File: src/rtl/ahb_ap_pkg.sv
// Shared types and constants for the JTAG access-port AHB-Lite master.
package ahb_ap_pkg;

   localparam int unsigned InstrW      = 41;
   localparam int unsigned InstrRnw    = 0;
   localparam int unsigned InstrSelLsb = 1;
   localparam int unsigned InstrPayLsb = 9;

   localparam int unsigned CswAutoInc = 4;
   localparam int unsigned CswErr     = 5;

   localparam logic [1:0] HtransIdle   = 2'b00;
   localparam logic [1:0] HtransNonseq = 2'b10;
   localparam logic [2:0] HsizeByte    = 3'b000;
   localparam logic [2:0] HsizeHalf    = 3'b001;
   localparam logic [2:0] HsizeWord    = 3'b010;
   localparam logic [2:0] HburstSingle = 3'b000;

   typedef enum logic [1:0] {
      SelCsw  = 2'b00,
      SelTar  = 2'b01,
      SelRsvd = 2'b10,
      SelDrw  = 2'b11
   } regsel_t;

   typedef enum logic [2:0] {
      StIdle,
      StDecode,
      StAddr,
      StData,
      StResp
   } state_t;

   function automatic logic is_aligned(input logic [1:0] addr_lsb, input logic [2:0] size);
      logic ok;
      case (size)
         HsizeByte: ok = 1'b1;
         HsizeHalf: ok = ~addr_lsb[0];
         default:   ok = (addr_lsb == 2'b00);
      endcase
      return ok;
   endfunction

endpackage

File: src/rtl/ahb_ap_master.sv
// Executes queued access-port instructions: CSW/TAR register ops and single
// AHB-Lite transfers through DRW, returning read data and status.
module ahb_ap_master
   import ahb_ap_pkg::*;
(
   input  logic              HCLK,
   input  logic              HRESET,
   input  logic              rempty,
   input  logic [InstrW-1:0] rdata,
   output logic              rinc,
   output logic [31:0]       HADDR,
   output logic [1:0]        HTRANS,
   output logic              HWRITE,
   output logic [2:0]        HSIZE,
   output logic [2:0]        HBURST,
   output logic [31:0]       HWDATA,
   input  logic [31:0]       HRDATA,
   input  logic              HREADY,
   input  logic              HRESP,
   output logic [31:0]       rsp_data,
   output logic              rsp_err,
   output logic              rsp_valid,
   output logic              ahb_err,
   output logic              busy
);

   state_t      state_q, state_d;
   logic        rnw_q, rnw_d;
   regsel_t     sel_q, sel_d;
   logic [31:0] pay_q, pay_d;
   logic [31:0] tar_q, tar_d;
   logic [2:0]  size_q, size_d;
   logic        autoinc_q, autoinc_d;
   logic        err_q, err_d;
   logic        err_set, err_clr;
   logic [31:0] haddr_q, haddr_d;
   logic [31:0] hwdata_q, hwdata_d;
   logic        hwrite_q, hwrite_d;
   logic [2:0]  hsize_q, hsize_d;
   logic [31:0] rsp_data_q, rsp_data_d;
   logic        rsp_err_q, rsp_err_d;
   logic [31:0] csw_rd;

   // Instruction bits [8:3] carry no meaning for this port.
   logic unused_rdata;
   assign unused_rdata = ^rdata[8:3];

   assign csw_rd = {26'd0, err_q, autoinc_q, 1'b0, size_q};

   always_ff @(posedge HCLK) begin
      if (HRESET) begin
         state_q    <= StIdle;
         rnw_q      <= 1'b0;
         sel_q      <= SelCsw;
         pay_q      <= '0;
         tar_q      <= '0;
         size_q     <= HsizeWord;
         autoinc_q  <= 1'b0;
         err_q      <= 1'b0;
         haddr_q    <= '0;
         hwdata_q   <= '0;
         hwrite_q   <= 1'b0;
         hsize_q    <= HsizeWord;
         rsp_data_q <= '0;
         rsp_err_q  <= 1'b0;
      end else begin
         state_q    <= state_d;
         rnw_q      <= rnw_d;
         sel_q      <= sel_d;
         pay_q      <= pay_d;
         tar_q      <= tar_d;
         size_q     <= size_d;
         autoinc_q  <= autoinc_d;
         err_q      <= err_d;
         haddr_q    <= haddr_d;
         hwdata_q   <= hwdata_d;
         hwrite_q   <= hwrite_d;
         hsize_q    <= hsize_d;
         rsp_data_q <= rsp_data_d;
         rsp_err_q  <= rsp_err_d;
      end
   end

   always_comb begin
      state_d    = state_q;
      rnw_d      = rnw_q;
      sel_d      = sel_q;
      pay_d      = pay_q;
      tar_d      = tar_q;
      size_d     = size_q;
      autoinc_d  = autoinc_q;
      haddr_d    = haddr_q;
      hwdata_d   = hwdata_q;
      hwrite_d   = hwrite_q;
      hsize_d    = hsize_q;
      rsp_data_d = rsp_data_q;
      rsp_err_d  = rsp_err_q;
      err_set    = 1'b0;
      err_clr    = 1'b0;
      rinc       = 1'b0;

      unique case (state_q)
         StIdle: begin
            if (!rempty) begin
               rinc    = 1'b1;
               rnw_d   = rdata[InstrRnw];
               sel_d   = regsel_t'(rdata[InstrSelLsb +: 2]);
               pay_d   = rdata[InstrPayLsb +: 32];
               state_d = StDecode;
            end
         end
         StDecode: begin
            state_d = StIdle;
            unique case (sel_q)
               SelCsw: begin
                  if (rnw_q) begin
                     rsp_data_d = csw_rd;
                     rsp_err_d  = 1'b0;
                     state_d    = StResp;
                  end else begin
                     autoinc_d = pay_q[CswAutoInc];
                     err_clr   = pay_q[CswErr];
                     if (pay_q[2:0] > HsizeWord) begin
                        size_d  = HsizeWord;
                        err_set = 1'b1;
                     end else begin
                        size_d = pay_q[2:0];
                     end
                  end
               end
               SelTar: begin
                  if (rnw_q) begin
                     rsp_data_d = tar_q;
                     rsp_err_d  = 1'b0;
                     state_d    = StResp;
                  end else begin
                     tar_d = pay_q;
                  end
               end
               SelDrw: begin
                  if (!is_aligned(tar_q[1:0], size_q)) begin
                     err_set = 1'b1;
                     if (rnw_q) begin
                        rsp_data_d = '0;
                        rsp_err_d  = 1'b1;
                        state_d    = StResp;
                     end
                  end else begin
                     haddr_d  = tar_q;
                     hwrite_d = ~rnw_q;
                     hsize_d  = size_q;
                     hwdata_d = pay_q;
                     state_d  = StAddr;
                  end
               end
               SelRsvd: err_set = 1'b1;
            endcase
         end
         StAddr: begin
            if (HREADY) state_d = StData;
         end
         StData: begin
            if (HREADY) begin
               // An errored access leaves TAR where it was so it can be retried.
               if (HRESP) begin
                  err_set = 1'b1;
               end else if (autoinc_q) begin
                  tar_d = tar_q + (32'd1 << size_q);
               end
               if (rnw_q) begin
                  rsp_data_d = HRDATA;
                  rsp_err_d  = HRESP;
                  state_d    = StResp;
               end else begin
                  state_d = StIdle;
               end
            end
         end
         StResp: state_d = StIdle;
         default: state_d = StIdle;
      endcase

      // Set has priority over write-1-to-clear.
      if (err_set) begin
         err_d = 1'b1;
      end else if (err_clr) begin
         err_d = 1'b0;
      end else begin
         err_d = err_q;
      end
   end

   assign HTRANS    = (state_q == StAddr) ? HtransNonseq : HtransIdle;
   assign HBURST    = HburstSingle;
   assign HADDR     = haddr_q;
   assign HWRITE    = hwrite_q;
   assign HSIZE     = hsize_q;
   assign HWDATA    = hwdata_q;
   assign rsp_data  = rsp_data_q;
   assign rsp_err   = rsp_err_q;
   assign rsp_valid = (state_q == StResp);
   assign ahb_err   = err_q;
   assign busy      = (state_q != StIdle);

endmodule

File: config.mk
export PLATFORM = ihp-sg13g2
export DESIGN_NAME = ahb_ap_master
export DESIGN_NICKNAME = d
export VERILOG_FILES = /design/src/rtl/ahb_ap_pkg.sv /design/src/rtl/ahb_ap_master.sv
export SDC_FILE = /design/constraint.sdc
export NUM_CORES = 1
export LEC_CHECK = 0
export CAP_MARGIN = 10
export CORE_MARGIN = 22
export CORE_UTILIZATION = 50
export CTS_BUF_LIST = sg13g2_buf_8
export DETAILED_ROUTE_END_ITERATION = 16
export DONT_BUFFER_PORTS = 1
export PLACE_DENSITY = 0.71
export SYNTH_ARGS = -nofsm -noshare
export SYNTH_HDL_FRONTEND = slang
export SYNTH_SLANG_ARGS = --single-unit
File: constraint.sdc
create_clock -name HCLK -period 1.9 [get_ports HCLK]
set_input_delay 0.57 -clock HCLK [delete_from_list [all_inputs] [get_ports HCLK]]
set_output_delay 0.57 -clock HCLK [all_outputs]
set_load 0.05 [all_outputs]
File: ihp-sg13g2_excerpts/config.mk
# Some lines of ihp-sg13g2/config.mk
# A value set with ?= is a default, which the design's own settings replace.
export DONT_USE_CELLS += \
sg13g2_lgcp_1 \
sg13g2_sighold \
sg13g2_slgcp_1 \
sg13g2_dfrbp_2
export IO_PLACER_V ?= Metal2
export IO_PLACER_H ?= Metal3
export CORE_MARGIN ?= 17.5
export PLACE_DENSITY ?= 0.65
export MIN_ROUTING_LAYER    ?= Metal2
export MAX_ROUTING_LAYER    ?= Metal5
File: ihp-sg13g2_excerpts/tech.lef
# Some lines of ihp-sg13g2/lef/sg13g2_tech.lef
LAYER Metal2
  TYPE ROUTING ;
  DIRECTION VERTICAL ;
  PITCH 0.48 ;
  WIDTH 0.20 ;
END Metal2
LAYER Metal3
  TYPE ROUTING ;
  DIRECTION HORIZONTAL ;
  PITCH 0.42 ;
  WIDTH 0.20 ;
END Metal3
LAYER Metal4
  TYPE ROUTING ;
  DIRECTION VERTICAL ;
  PITCH 0.48 ;
  WIDTH 0.20 ;
END Metal4
LAYER Metal5
  TYPE ROUTING ;
  DIRECTION HORIZONTAL ;
  PITCH 0.42 ;
  WIDTH 0.20 ;
END Metal5
# Some lines of ihp-sg13g2/lef/sg13g2_stdcell.lef
SITE CoreSite
  CLASS CORE ;
  SIZE 0.48 BY 3.78 ;
END CoreSite
File: ihp-sg13g2_excerpts/setRC.tcl
# Some lines of ihp-sg13g2/setRC.tcl
# Resistance in kohm and capacitance in pF, per um of wire. Final timing uses extracted values instead.
set_layer_rc -layer Metal2 -resistance 2.53519E-03 -capacitance 1.69121E-04
set_layer_rc -layer Metal3 -resistance 1.54329E-03 -capacitance 1.82832E-04
set_layer_rc -layer Metal4 -resistance 6.31424E-04 -capacitance 1.66454E-04
set_layer_rc -layer Metal5 -resistance 6.84051E-04 -capacitance 8.57431E-05
set_wire_rc -signal -resistance 2.07259E-03 -capacitance 1.73072E-04
set_wire_rc -clock -resistance 2.48603E-03 -capacitance 1.44812E-04
File: ihp-sg13g2_excerpts/cells.lib
/* An excerpt, not the whole library; the values are those that the flow read. Cells: for some kinds
   of gate, the type with the most instances after synthesis (run 1). It also covers part of the
   worst setup path after synthesis (run 1). Delay tables are given for some arcs of that path, cut
   to the rows and columns near its slews and loads. Further tables are examples, with their first
   few index points only. Everything else is left out. */
/* ihp-sg13g2/lib/sg13g2_stdcell_typ_1p20V_25C.lib */
library (sg13g2_stdcell_typ_1p20V_25C) {
  delay_model : table_lookup;
  capacitive_load_unit (1,pf);
  leakage_power_unit : "1pW";
  time_unit : "1ns";
  voltage_unit : "1V";
  nom_temperature : 25;
  nom_voltage : 1.2;
  operating_conditions (sg13g2_stdcell_typ_1p20V_25C) {
    process : 1;
    temperature : 25;
    voltage : 1.2;
  }
  lu_table_template (TIMING_DELAY_7x7ds1) {
    variable_1 : input_net_transition;
    variable_2 : total_output_net_capacitance;
  }
  power_lut_template (passive_POWER_7x1ds1) {
    variable_1 : input_transition_time;
  }
  cell (sg13g2_a21oi_1) {
    area : 9.072;
    cell_leakage_power : 114.477;
    pin (Y) {
      direction : "output";
      function : "!((A1*A2)+B1)";
    }
    pin (A1) {
      direction : "input";
      capacitance : 0.00301392;
    }
    pin (A2) {
      direction : "input";
      capacitance : 0.00304949;
    }
    pin (B1) {
      direction : "input";
      capacitance : 0.00287829;
    }
  }
  cell (sg13g2_buf_2) {
    area : 9.072;
    pin (X) {
      direction : "output";
      function : "A";
      timing () {
        related_pin : "A";
        timing_sense : positive_unate;
        timing_type : combinational;
        cell_rise (TIMING_DELAY_7x7ds1) {
          index_1 ("0.0186, 0.0966, 0.174");
          index_2 ("0.0468, 0.078");
          values ( \
            "0.126202, 0.169967", \
            "0.164723, 0.20844", \
            "0.190429, 0.234213" \
          );
        }
      }
    }
    pin (A) {
      direction : "input";
      capacitance : 0.00261926;
    }
  }
  cell (sg13g2_buf_4) {
    area : 14.5152;
    pin (X) {
      direction : "output";
      function : "A";
      timing () {
        related_pin : "A";
        timing_sense : positive_unate;
        timing_type : combinational;
        cell_fall (TIMING_DELAY_7x7ds1) {
          index_1 ("0.0186, 0.0966");
          index_2 ("0.001, 0.0936");
          values ( \
            "0.0624446, 0.126646", \
            "0.0998451, 0.165055" \
          );
        }
      }
    }
    pin (A) {
      direction : "input";
      capacitance : 0.00370215;
    }
  }
  cell (sg13g2_dfrbpq_1) {
    area : 48.9888;
    cell_leakage_power : 510.516;
    pin (Q) {
      direction : "output";
      function : "IQ";
      timing () {
        related_pin : "CLK";
        timing_sense : non_unate;
        timing_type : rising_edge;
        cell_fall (TIMING_DELAY_7x7ds1) {
          index_1 ("0.0186, 0.0966");
          index_2 ("0.001, 0.0234, 0.039");
          values ( \
            "0.154285, 0.209118, 0.243731", \
            "0.191894, 0.246853, 0.281603" \
          );
        }
      }
    }
    pin (CLK) {
      direction : "input";
      capacitance : 0.00276968;
      internal_power () {
        rise_power (passive_POWER_7x1ds1) {
          index_1 ("0.0186, 0.0966");
          values ( \
            "0.0110468, 0.0106605" \
          );
        }
      }
    }
    pin (D) {
      direction : "input";
      capacitance : 0.00141962;
    }
    pin (RESET_B) {
      direction : "input";
      capacitance : 0.00508666;
    }
    ff (IQ,IQN) {
      clear : "RESET_B'";
      clocked_on : "CLK";
      next_state : "D";
    }
  }
  cell (sg13g2_inv_2) {
    area : 7.2576;
    pin (Y) {
      direction : "output";
      function : "!(A)";
      timing () {
        related_pin : "A";
        timing_sense : negative_unate;
        timing_type : combinational;
        cell_rise (TIMING_DELAY_7x7ds1) {
          index_1 ("0.0186, 0.0966");
          index_2 ("0.001, 0.0468, 0.078");
          values ( \
            "0.0178818, 0.0843021, 0.127549", \
            "0.0336635, 0.126716, 0.171697" \
          );
        }
      }
    }
    pin (A) {
      direction : "input";
      capacitance : 0.00567488;
    }
  }
  cell (sg13g2_nand2_1) {
    area : 7.2576;
    cell_leakage_power : 81.2456;
    pin (Y) {
      direction : "output";
      function : "!(A*B)";
    }
    pin (A) {
      direction : "input";
      capacitance : 0.00288593;
    }
    pin (B) {
      direction : "input";
      capacitance : 0.00297812;
    }
  }
  cell (sg13g2_nand2b_1) {
    area : 9.072;
    pin (Y) {
      direction : "output";
      function : "!(!A_N*B)";
      timing () {
        related_pin : "A_N";
        timing_sense : positive_unate;
        timing_type : combinational;
        cell_fall (TIMING_DELAY_7x7ds1) {
          index_1 ("0.174, 0.3294");
          index_2 ("0.001, 0.0234");
          values ( \
            "0.11484, 0.211766", \
            "0.142651, 0.240671" \
          );
        }
      }
    }
    pin (A_N) {
      direction : "input";
      capacitance : 0.00224218;
    }
    pin (B) {
      direction : "input";
      capacitance : 0.00302537;
    }
  }
  cell (sg13g2_nor2_1) {
    area : 7.2576;
    cell_leakage_power : 82.9235;
    pin (Y) {
      direction : "output";
      function : "!(A+B)";
      timing () {
        related_pin : "B";
        timing_sense : negative_unate;
        timing_type : combinational;
        cell_rise (TIMING_DELAY_7x7ds1) {
          index_1 ("0.0186, 0.0966");
          index_2 ("0.001, 0.0234");
          values ( \
            "0.0354437, 0.167884", \
            "0.0583183, 0.203188" \
          );
        }
      }
    }
    pin (A) {
      direction : "input";
      capacitance : 0.00304068;
    }
    pin (B) {
      direction : "input";
      capacitance : 0.00291906;
    }
  }
}
# After elaboration in Yosys (flattened, before gate mapping)
# Cells that the tools add are included.
dict set report word_totals {
  out_inout_bits 110
  mem_count 0
  word_cells 105
  latchBits 0
  ff_bits 176
  rom_bits 0
  ram_bits 0
  inputBits 78
}
dict set report op_classes {
  muxes 47
  bitwise_logic 3
  shifts 1
  div 0
  n_lt_le_gt_ge 1
  reduce_logical 15
  eq_ne 23
  multipliers 0
  add_sub_neg 1
}
# cell n
set op_table {}
lappend op_table {{32-bit 2-to-1 mux} 11}
lappend op_table {{32-bit one-hot mux with 2 select lines} 2}
lappend op_table {{32-bit one-hot mux with 3 select lines} 1}
lappend op_table {{32-bit adder} 1}
lappend op_table {{1-bit by 3-bit << shifter with 32-bit output (first input constant)} 1}
lappend op_table {{1-bit 2-to-1 mux} 19}
lappend op_table {{3-bit 2-to-1 mux} 6}
lappend op_table {{3-bit != test (second input constant)} 6}
lappend op_table {{2-bit != test (second input constant)} 8}
lappend op_table {{3-bit one-hot mux with 4 select lines} 1}
lappend op_table {{3-bit AND reduction} 3}
lappend op_table {{1-bit one-hot mux with 2 select lines} 4}
lappend op_table {{8-bit AND reduction} 1}
lappend op_table {{7-bit AND reduction} 1}
lappend op_table {{3-bit by 1-bit == test with 1-bit output (second input constant)} 2}
lappend op_table {{3-bit by 2-bit == test with 1-bit output (second input constant)} 2}
lappend op_table {{3-bit logical NOT} 2}
lappend op_table {{3-bit one-hot mux with 2 select lines} 1}
lappend op_table {{6-bit AND reduction} 1}
lappend op_table {{2-bit == test (second input constant)} 2}
lappend op_table {{2-bit logical NOT} 2}
lappend op_table {{4-bit != test (second input constant)} 1}
lappend op_table {{2-bit nonzero test} 2}
lappend op_table {{3-bit == test (second input constant)} 1}
lappend op_table {{8 further kinds} 10}

# Depth between registers and ports, before layout
# Gate-level depths: netlist (run 1).
dict set report logic_depth {
  ltp_word 8
  depth_mapped 10
  depth_no_buf 6
}

# Worst setup path before layout (run 1)
# No wires, ideal clock.
dict set report synth_path {
  path_type {register to output}
  startpoint {reg state_q[0]}
  endpoint {out rinc}
  path_buffers 3
  t_arrival_ns 1.148
  slack_ns 0.182
  t_required_ns 1.330
  path_stages_with_launch 8
  path_cell_list {dfrbpq_1 > buf_2 > nor2_1 > nand2b_1 > nand2b_1 > buf_4 > inv_2 > buf_2}
}
dict set report synth_via {
  elab_chain_len 2
}
# item line_no
set synth_rtl {}
lappend synth_rtl {{start: declaration} ahb_ap_master.sv:27} ;# state_t state_q, state_d;
lappend synth_rtl {{start signal: assignment} ahb_ap_master.sv:52} ;# state_q <= StIdle;
lappend synth_rtl {{start signal: assignment} ahb_ap_master.sv:67} ;# state_q <= state_d;
lappend synth_rtl {{3-bit logical NOT} ahb_ap_master.sv:102} ;# unique case (state_q)
lappend synth_rtl {{1-bit 2-to-1 mux} ahb_ap_master.sv:102}
lappend synth_rtl {{end: declaration} ahb_ap_master.sv:10} ;# output logic rinc,
# Every way passes these cells.

# Final worst setup path (run 1)
# Same ends and word-level chain as after synthesis.

# Use of the excerpt's cells after synthesis (run 1)
# cell n total_area_um2
set synth_cells_by_type {}
lappend synth_cells_by_type {nand2_1 271 1966.8}
lappend synth_cells_by_type {dfrbpq_1 174 8524.1}
lappend synth_cells_by_type {a21oi_1 142 1288.2}
lappend synth_cells_by_type {nor2_1 71 515.3}
lappend synth_cells_by_type {buf_2 42 381.0}
lappend synth_cells_by_type {nand2b_1 23 208.7}
lappend synth_cells_by_type {buf_4 10 145.2}
lappend synth_cells_by_type {inv_2 1 7.3}
lappend synth_cells_by_type {{types not in the excerpt (26)} 369 3793.2}
lappend synth_cells_by_type {{all cells} 1103 16829.6}

# Slew, load and delay along the worst setup path after synthesis (run 1)
# No wires, ideal clock.
dict set report synth_launch {
  path_type {register to output}
  launch_clk_at_ns 0.0000
}
# cell pins edge_in_out input_slew_ns fanout output_load_pF cell_delay_ns
set synth_arcs {}
lappend synth_arcs {dfrbpq_1 {CLK to Q} {rise to fall} 0.0000 1 0.0026 0.1492}
lappend synth_arcs {buf_2 {A to X} {fall to fall} 0.0190 8 0.0251 0.0937}
lappend synth_arcs {nor2_1 {B to Y} {fall to rise} 0.0507 4 0.0120 0.1121}
lappend synth_arcs {nand2b_1 {B to Y} {rise to fall} 0.1193 2 0.0522 0.2974}
lappend synth_arcs {nand2b_1 {A_N to Y} {fall to fall} 0.3037 1 0.0036 0.1492}
lappend synth_arcs {buf_4 {A to X} {fall to fall} 0.0446 9 0.0266 0.0928}
lappend synth_arcs {inv_2 {A to Y} {fall to rise} 0.0357 9 0.0266 0.0617}
lappend synth_arcs {buf_2 {A to X} {rise to rise} 0.0628 10 0.0779 0.1916}
dict set report synth_capture {
  t_arrival_ns 1.1476
  t_required_ns 1.3300
  slack_ns 0.1824
}

==> out/summary.txt, run 1 <==
Status -> complete, but fails checks
Failing checks -> max-fanout violations
Post-CTS Setup Bufs -> 0
Final wirelength -> 38400 um
RSZ-0062 raised after global routing -> false
Worst Hold Class -> reg2reg
Multi-input logic area -> 6990 sq um
Share of cells above drive strength 1 -> 0.0566
Wire length per cell -> 29.0 um
Final Net Count -> 1391
Root buffer cell -> buf_8
CTS Sinks -> 174
Syn-to-layout area delta -> 13.0%
Clock Skew -> 0.0128 ns
Crit start category -> flip-flop
First-pass GRT wire length -> 57200 um
Headroom to the max-slew limit -> 0.824
HP Start -> pay_q[27]
Remaining global-route overflow -> 0
Critical R2R Launch -> tar_q[0]
Diode count -> 0
TritonCTS clock tree -> built
Critical Path, Cell by Cell -> nor2_1 > nand2b_1 > nand2b_1 > inv_2
Max_cap viols -> 0
Row count -> 48
Area contributors post-synth -> dfrbpq_1 (51%), nand2_1 (12%), a21oi_1 (7.7%)
Vias per Instance -> 6.00
Minimum clock period -> 1.76 ns
Final GP Congestion -> 0.550
Min-Delay Endpoint -> HWDATA[27]
WHS Path Cells -> 2
Initial core utilization -> 0.506
Slowest CP cell -> dfrbpq_1
R2R setup slack -> 0.34 ns
Delay of the slowest critical-path stage -> 0.23 ns
Hold Buf Count CTS -> 0
Post-synth top area cell -> dfrbpq_1
Final hold slack -> 0.305 ns
CP max FO -> 8
Leak Pwr -> 965 nW
Worst setup startpoint -> state_q[0]
Reg2reg path depth -> 8
Syn Area/Cell -> 15.3 sq um
Area of the core -> 33300 sq um
Max Transition Viols Final -> 0
Buffers on Ports -> 0
WS Path Type -> reg2out
H-tree depth -> 5
Initial antenna violation count -> 0
Worst r2r dst -> rsp_data[7]
Cts bufs inserted -> 49
Yosys reg bits -> 174
Mapped Cells -> 1103
Tap Cells -> 0
Antenna-violating nets left -> 0
Nature of the critical path endpoint -> output pin
Largest net degree at the start of global routing -> 166
Total GRT Usage -> 0.0979
CTS Buffer Depth -> 3
Worst-skew pair later-pin latency -> 0.32 ns
Final setup fails -> 0
Worst-Margin Slew -> 0.440 ns
Cell Area, Synth -> 16800 sq um
Area of the die -> 51700 sq um
Worst vdd rail ir drop -> 8840 uV
Worst Path Required -> 1.33 ns
Final Hold Viols -> 0
Register area share after synthesis -> 0.506
Pwr dens -> 441 nW/um^2
Die H -> 227 um
Hpwl dp -> 29500 um
Period utilization -> 0.926
Yosys warns -> 1
Total number of vias -> 7955
Arr. time, crit path -> 1.19 ns
1st-pass router iterations -> 5
Via count of the first global-routing pass -> 7897
DRC -> 0
Iteration-0 DRC Markers -> 416
PostCTS Resize Cnt -> 0
Max-fanout violation count -> 1
IO Pins -> 188
Crit-path most repeated cell -> nand2b_1
Library cells used by synthesis -> 34
F_max -> 569 MHz
Register area -> 8520 sq um
Yosys top cell area share -> 0.506
Final TNS setup -> 0 ns
Die span in x -> 227 um
# fillers -> 1831
Worst-path clk slew -> 0.03 ns
[worst max-delay path, delay by kind of cell, from the launching register on]
kind	cells	cell delay (ns)
buffers and inverters	1	0.20
and+or+nand+nor	3	0.45
DFF	1	0.23
[final cells by class]
| class | instances | share of cell area |
|---|---|---|
| multi-input cells | 781 | 0.367 |
| flip-flops and latches | 174 | 0.448 |
| clock inverters | 14 | 0.00401 |
| inverters | 19 | 0.00553 |
| clock buffers | 49 | 0.0607 |
| tie cells | 179 | 0.0683 |
| repair buffers | 109 | 0.0463 |
[worst max-delay path by stage]
stage                            to  slack, ns  depth (start not counted)
after detailed placement  tar_q[28]       0.21                          6
after floorplan                rinc       0.18                          7
after global routing           rinc       0.02                          4
final                          rinc       0.14                          4
after global placement    tar_q[31]       0.23                          6
after CTS                      rinc       0.13                          4
[power breakdown]
part | switching, W | internal (W)
Combinational | 0.000166 | 0.0000706
Clock | 0.00112 | 0.00191
Sequential | 0.0000799 | 0.00504
Total | 0.00137 | 0.00702
[synth_stat cells]
cell type,number
or3_1,5
nor2_1,71
nand3b_1,5
and3_1,34
nor2_2,1
nand3_1,52
nor4_1,7
nand2_1,271
and2_1,9
xor2_1,1
nor2b_1,9
tiehi,1
nor3_2,1
a22oi_1,20
nor3_1,39
buf_4,10
nand2b_1,23
a21o_1,6
dfrbpq_1,174
a221oi_1,11
o21ai_1,33
nor4_2,2
nand4_1,13
inv_2,1
mux2_1,13
inv_1,18
and4_1,5
buf_8,8
buf_2,42
tielo,1
buf_1,67
a21oi_1,142
or4_1,4
or2_1,4
[layer usage]
layer	wire length [um]	track usage
Metal3	17700	0.158
Metal5	22	0
Metal4	1330	0.00325
Metal2	19300	0.240
[layout by cell type, fill, tap and decap left out, drive strengths merged, types with 5 or more instances in the layout]
cell type,count
a21o,6
a21oi,142
a221oi,11
a22oi,20
and2,9
and3,34
and4,5
buf,158
dfrbpq,174
inv,33
mux2,13
nand2,271
nand2b,23
nand3,52
nand3b,5
nand4,13
nor2,72
nor2b,9
nor3,40
nor4,9
o21ai,33
or3,5
tiehi,174
tielo,5
[flip-flops by register name (all words and copies together) (netlist names)]
name       cells
HADDR         32
HSIZE          2
HWDATA        32
HWRITE         1
ahb_err        1
autoinc_q      1
pay_q         32
rnw_q          1
rsp_data      32
rsp_err        1
sel_q          2
size_q         2
state_q        3
tar_q         32
[through the flow]
stage          instance area (sq um)  std cells   util  power (W)  worst slack [ns]
2_1_floorplan                  18100       1280      -    0.00536             0.182
3_3_place_gp                   17800       1262  0.535    0.00539             0.231
3_5_place_dp                   17800       1262  0.535    0.00539             0.206
4_1_cts                        19000       1325  0.572    0.00841             0.128
5_1_grt                        19000       1325  0.572    0.00862            0.0241
6_report                       19000       1325  0.572    0.00839             0.141
[kinds of logic after synthesis]
logic type / after synthesis / share of synthesized area
XOR/XNOR: 1 / 0.000862
other: 2 / 0.000862
multiplexers: 13 / 0.0140
AND/OR/NAND/NOR: 555 / 0.279
buffers and inverters: 146 / 0.0776
flip-flops: 174 / 0.506
AO/OA/AOI/OAI: 212 / 0.121
(Power assumes the default switching activity.)
==> run 2, diff against run 1 <==
- CORE_ASPECT_RATIO: unset -> 1.25
- PLACE_DENSITY: 0.71 -> 0.73
- clock period: 1.9 -> 1.56 ns (I/O delays scaled with it)
==> run 2 against run 1 <==
  * Cell area is 2.3% higher
  * Worst setup slack worse by 0.031 ns
  * Die area is 0.19% higher
  * Worst hold slack worse by 0.078 ns
  * The run still ends with max-fanout violations unresolved
==> out/summary.txt, run 2 (synthesized netlist as in run 1, its figures left out) <==
Non-filler instance count after layout -> 1367
Max_cap viols -> 0
Crit-path most repeated cell -> buf_2
Pwr dens -> 526 nW/um^2
Arr. time, crit path -> 1.60 ns
Cell area after placement -> 18200 sq um
Diode count -> 0
Failing checks -> max-fanout violations
CP top delay family -> buffers and inverters
Final Instance Area -> 19500 sq um
Root buffer cell -> buf_8
Vias per Instance -> 5.98
Area of the die -> 51800 sq um
Sw frac -> 0.163
HP Start -> HRESET
Critical path buffers and inverters -> 3
Register area -> 8530 sq um
Critical Path, Cell by Cell -> o21ai_1 > a221oi_1 > buf_2 > buf_2 > buf_1 > and3_1 > nor3_1 > nor4_2
Largest net degree at the start of global routing -> 166
Reg2reg path depth -> 8
Min-Delay Endpoint -> rsp_data[3]
Worst vdd rail ir drop -> 18100 uV
Nature of the critical path endpoint -> flip-flop
First-pass GRT wire length -> 58900 um
Headroom to the max-slew limit -> 0.838
Total GRT Usage -> 0.102
Commonest non-fill, non-tap cell in the layout -> nand2_1
Final GP Congestion -> 0.552
Worst-Margin Slew -> 0.407 ns
R2R setup slack -> 0.11 ns
Max Transition Viols Final -> 0
Internal -> 0.00857 W
Final wirelength -> 39600 um
Initial core utilization -> 0.504
Comb pwr share -> 0.032
Placed cells -> 1304
Row count -> 54
Syn-to-layout area delta -> 15.6%
Die H -> 249 um
Register share of total power -> 0.608
Worst Path Required -> 1.71 ns
Psw -> 0.00167 W
Post-CTS Setup Bufs -> 0
CP max FO -> 8
Initial antenna violation count -> 0
Critical R2R Launch -> size_q[1]
Pre-CTS WS -> 0.0487 ns
Hpwl dp -> 30700 um
Area of the core -> 33400 sq um
WS Path Type -> reg2reg
DRC -> 0
Worst r2r dst -> tar_q[15]
# fillers -> 1887
Worst Hold Class -> in2reg
Wire length per cell -> 28.9 um
Antenna-violating nets left -> 0
Tot Pwr -> 0.0102 W
Final Net Count -> 1433
Remaining global-route overflow -> 0
Period utilization -> 0.930
Clock Power Share -> 0.360
H-tree depth -> 5
Cts bufs inserted -> 49
Crit start category -> flip-flop
F_max -> 690 MHz
IO Pins -> 188
Final setup margin -> 0.110 ns
Clock Skew -> 0.00821 ns
Iteration-0 DRC Markers -> 474
CTS Buffer Depth -> 3
Final Hold Viols -> 0
Worst-skew pair later-pin latency -> 0.31 ns
Share of cells above drive strength 1 -> 0.0658
Max-fanout violation count -> 1
Minimum clock period -> 1.45 ns
TritonCTS clock tree -> built
Final TNS setup -> 0 ns
Via count of the first global-routing pass -> 8084
Buffers on Ports -> 0
Worst-path clk slew -> 0.03 ns
WHS Path Cells -> 1
Final setup fails -> 0
Hold Buf Count CTS -> 0
Leak Pwr -> 942 nW
Status -> complete, but fails checks
Total number of vias -> 8172
Delay of the slowest critical-path stage -> 0.22 ns
Tap Cells -> 0
1st-pass router iterations -> 5
CTS Sinks -> 174
Most frequent cells in the layout -> nand2_1 (271), tiehi (174), dfrbpq_1 (172)
Die span in x -> 208 um
Slowest CP cell -> dfrbpq_1
Multi-input logic area -> 7010 sq um
==> run 2: cell count changes in the layout (fill, tap and decap cells not counted), sizes merged <==
cell  previous run  this run
buf            158       200
==> run 2: repair_timing <==
item / 4_1_cts / 5_1_grt
pin swaps: 0 / 1
setup endpoints to repair: 1 / 12
gates resized for setup: 2 / 6
==> run 2: worst register-to-register path: stages, from the launching register on <==
cell and delay (ns):
dfrbpq_1 0.22, o21ai_1 0.11, a221oi_1 0.17, buf_2 0.14, buf_2 0.14, buf_1 0.15, and3_1 0.13, nor3_1 0.05
nor4_2 0.17
==> run 2: how the worst max path moves through the flow <==
stage / from / endpoint / slack (ns) / depth (start not counted)
after detailed placement: HREADY / tar_q[25] / 0.05 / 6
after floorplan: state_q[0] / rinc / 0.01 / 7
after CTS: state_q[1] / rinc / 0.05 / 4
final: size_q[1] / tar_q[15] / 0.11 / 8
after global routing: size_q[1] / tar_q[15] / -0.02 / 8
after global placement: HREADY / tar_q[18] / 0.08 / 7
==> run 2: through the flow <==
step           utilization  hold slack [ns]
2_1_floorplan            -            0.281
3_3_place_gp         0.545            0.303
3_5_place_dp         0.545            0.308
4_1_cts              0.582            0.243
5_1_grt              0.582            0.225
6_report             0.582            0.228
==> run 2: power groups by stage <==
stage | combinational (W) | clock [W] | sequential [W]
after floorplan | 0.000280 | 0 | 0.00625
after global placement | 0.000304 | 0 | 0.00628
after detailed placement | 0.000309 | 0 | 0.00628
after CTS | 0.000312 | 0.00370 | 0.00623
after global routing | 0.000365 | 0.00390 | 0.00623
final | 0.000325 | 0.00369 | 0.00623
==> run 2: cell type report <==
type | count | share of cell area
Clock buffer | 49 | 0.0594
Clock inverter | 14 | 0.00392
Inverter | 19 | 0.00559
Multi-Input combinational cell | 781 | 0.360
Sequential cell | 174 | 0.438
Tie cell | 179 | 0.0668
Timing Repair Buffer | 151 | 0.0661
==> run 2: layer usage <==
metal / wire length [um] / track usage / vias up
Metal1: - / - / 4182
Metal5: 3 / 0 / -
Metal3: 18600 / 0.166 / 274
Metal4: 2260 / 0.00187 / 2
Metal2: 18700 / 0.246 / 3714
==> run 3, diff against run 2 <==
- RECOVER_POWER: unset -> 25
- SKIP_LAST_GASP: unset -> 1
==> run 3 against run 2 <==
  * Worst setup slack got worse by 0.0053 ns
  * Non-clock buffer count unchanged
  * Via count up 0.15%
  * Critical path type unchanged
  * Combinational power barely moved
  * Largest power group unchanged
  * Global-route usage did not move
  * First-iteration DRC count is 3.0% lower
  * Clock skew hardly changed
  * Sequential cell count unchanged
  * Clock power barely moved
  * The run still ends with max-fanout violations unresolved
==> out/summary.txt, run 3 (synthesized netlist as in run 1, its figures left out) <==
CTS Sinks -> 174
CTS Buffer Depth -> 3
Wire length on Metal3 -> 18600 um
Via count of the first global-routing pass -> 8084
Antenna-violating nets left -> 0
Area of the die -> 51800 sq um
Vias per Instance -> 5.99
Worst-skew pair later-pin latency -> 0.31 ns
Worst-Margin Slew -> 0.407 ns
Max_cap viols -> 0
Initial antenna violation count -> 0
Largest net degree at the start of global routing -> 166
R2R setup slack -> 0.10 ns
Headroom to the max-slew limit -> 0.838
Die H -> 249 um
Clock Skew -> 0.00803 ns
Crit start category -> flip-flop
H-tree depth -> 5
Root buffer cell -> buf_8
Nature of the critical path endpoint -> flip-flop
Worst Hold Class -> in2reg
Multi-input logic area -> 7010 sq um
HP Start -> HRESET
Critical R2R Launch -> tar_q[13]
Hpwl dp -> 30700 um
Initial core utilization -> 0.504
Placed cells -> 1304
Area of the core -> 33400 sq um
Final Net Count -> 1433
Syn-to-layout area delta -> 15.5%
Final GP Congestion -> 0.552
First-pass GRT wire length -> 58900 um
Crit-path most repeated cell -> nand4_1
Non-filler instance count after layout -> 1367
Status -> complete, but fails checks
Row count -> 54
Die span in x -> 208 um
Critical Path, Cell by Cell -> nand4_1 > buf_2 > nor3_2 > and4_2 > nand4_1 > a221oi_1
TritonCTS clock tree -> built
Most frequent cells in the layout -> nand2_1 (271), tiehi (174), dfrbpq_1 (172)
Minimum clock period -> 1.46 ns
Period utilization -> 0.933
1st-pass router iterations -> 5
Iteration-0 DRC Markers -> 460
Reg2reg path depth -> 6
Wire length per cell -> 28.9 um
Arr. time, crit path -> 1.62 ns
DRC -> 0
Pwr dens -> 526 nW/um^2
IO Pins -> 188
Max-fanout violation count -> 1
Worst Path Required -> 1.72 ns
Leak Pwr -> 942 nW
Tap Cells -> 0
Diode count -> 0
Commonest non-fill, non-tap cell in the layout -> nand2_1
# fillers -> 1888
Remaining global-route overflow -> 0
Max Transition Viols Final -> 0
Cts bufs inserted -> 49
Min-Delay Endpoint -> rsp_data[3]
Total GRT Usage -> 0.102
Worst r2r dst -> tar_q[25]
Total number of vias -> 8184
Metal4 routed WL -> 2290 um
Delay of the slowest critical-path stage -> 0.26 ns
Metal2 WL -> 18700 um
Worst vdd rail ir drop -> 18000 uV
Share of cells above drive strength 1 -> 0.0651
WS Path Type -> reg2reg
Register area -> 8530 sq um
Worst-path clk slew -> 0.03 ns
Slowest CP cell -> dfrbpq_1
F_max -> 687 MHz
Buffers on Ports -> 0
Utilization after layout -> 0.582
Final setup fails -> 0
Final wirelength -> 39500 um
Failing checks -> max-fanout violations
WHS Path Cells -> 1
Final Hold Viols -> 0
CP max FO -> 7
[run 3: cell count changes in the layout (fill, tap and decap cells not counted)]
cell,delta
buf_8,-1
buf_1,+1
[run 3: per-stage QoR]
stage	setup TNS (ns)	instance area (sq um)	hold WS (ns)	setup slack (ns)	total power, W
6_report	0	19400	0.228	0.105	0.0102
5_1_grt	-0.0200	19400	0.225	-0.0200	0.0105
4_1_cts	0	19400	0.243	0.0469	0.0102
3_5_place_dp	0	18200	0.308	0.0487	0.00659
3_3_place_gp	0	18200	0.303	0.0763	0.00658
2_1_floorplan	0	18100	0.281	0.0131	0.00653
[run 3: routing by layer]
metal   up-vias  share of wire  GRT usage
Metal1     4181              -          -
Metal2     3707           0.47      0.246
Metal3      292           0.47      0.166
Metal4        4          0.058    0.00187
Metal5        -        0.00010          0
[run 3: layout make-up]
cell class / count / share of cell area
Tie cell: 179 / 0.0668
Clock inverter: 14 / 0.00392
Sequential cell: 174 / 0.439
Timing Repair Buffer: 151 / 0.0653
Multi-Input combinational cell: 781 / 0.360
Clock buffer: 49 / 0.0594
Inverter: 19 / 0.00560
[run 3: worst max-delay path by stage]
stage	start	end	slack, ns	depth (start not counted)
final	tar_q[13]	tar_q[25]	0.10	6
after global routing	size_q[1]	tar_q[15]	-0.02	8
after CTS	state_q[1]	rinc	0.05	4
after detailed placement	HREADY	tar_q[25]	0.05	6
after global placement	HREADY	tar_q[18]	0.08	7
after floorplan	state_q[0]	rinc	0.01	7
[run 3: timing repair]
action | 4_1_cts | 5_1_grt
pin swaps | 0 | 1
hold buffers | 0 | 0
resized for setup | 2 | 6
setup buffers | 0 | 0
setup endpoints to repair | 1 | 12
[run 3: power breakdown]
group	switching, W	total (W)	internal (W)
clock	0.00136	0.00368	0.00233
sequential	0.0000861	0.00623	0.00614
combinational	0.000221	0.000323	0.000102
[run 3: critical path, delay by kind of cell, from the launching register on]
kind,cells,cell delay (ns)
flip-flops,1,0.26
AND/OR/NAND/NOR,4,0.72
buffers and inverters,1,0.15
AO/OA/AOI/OAI,1,0.17
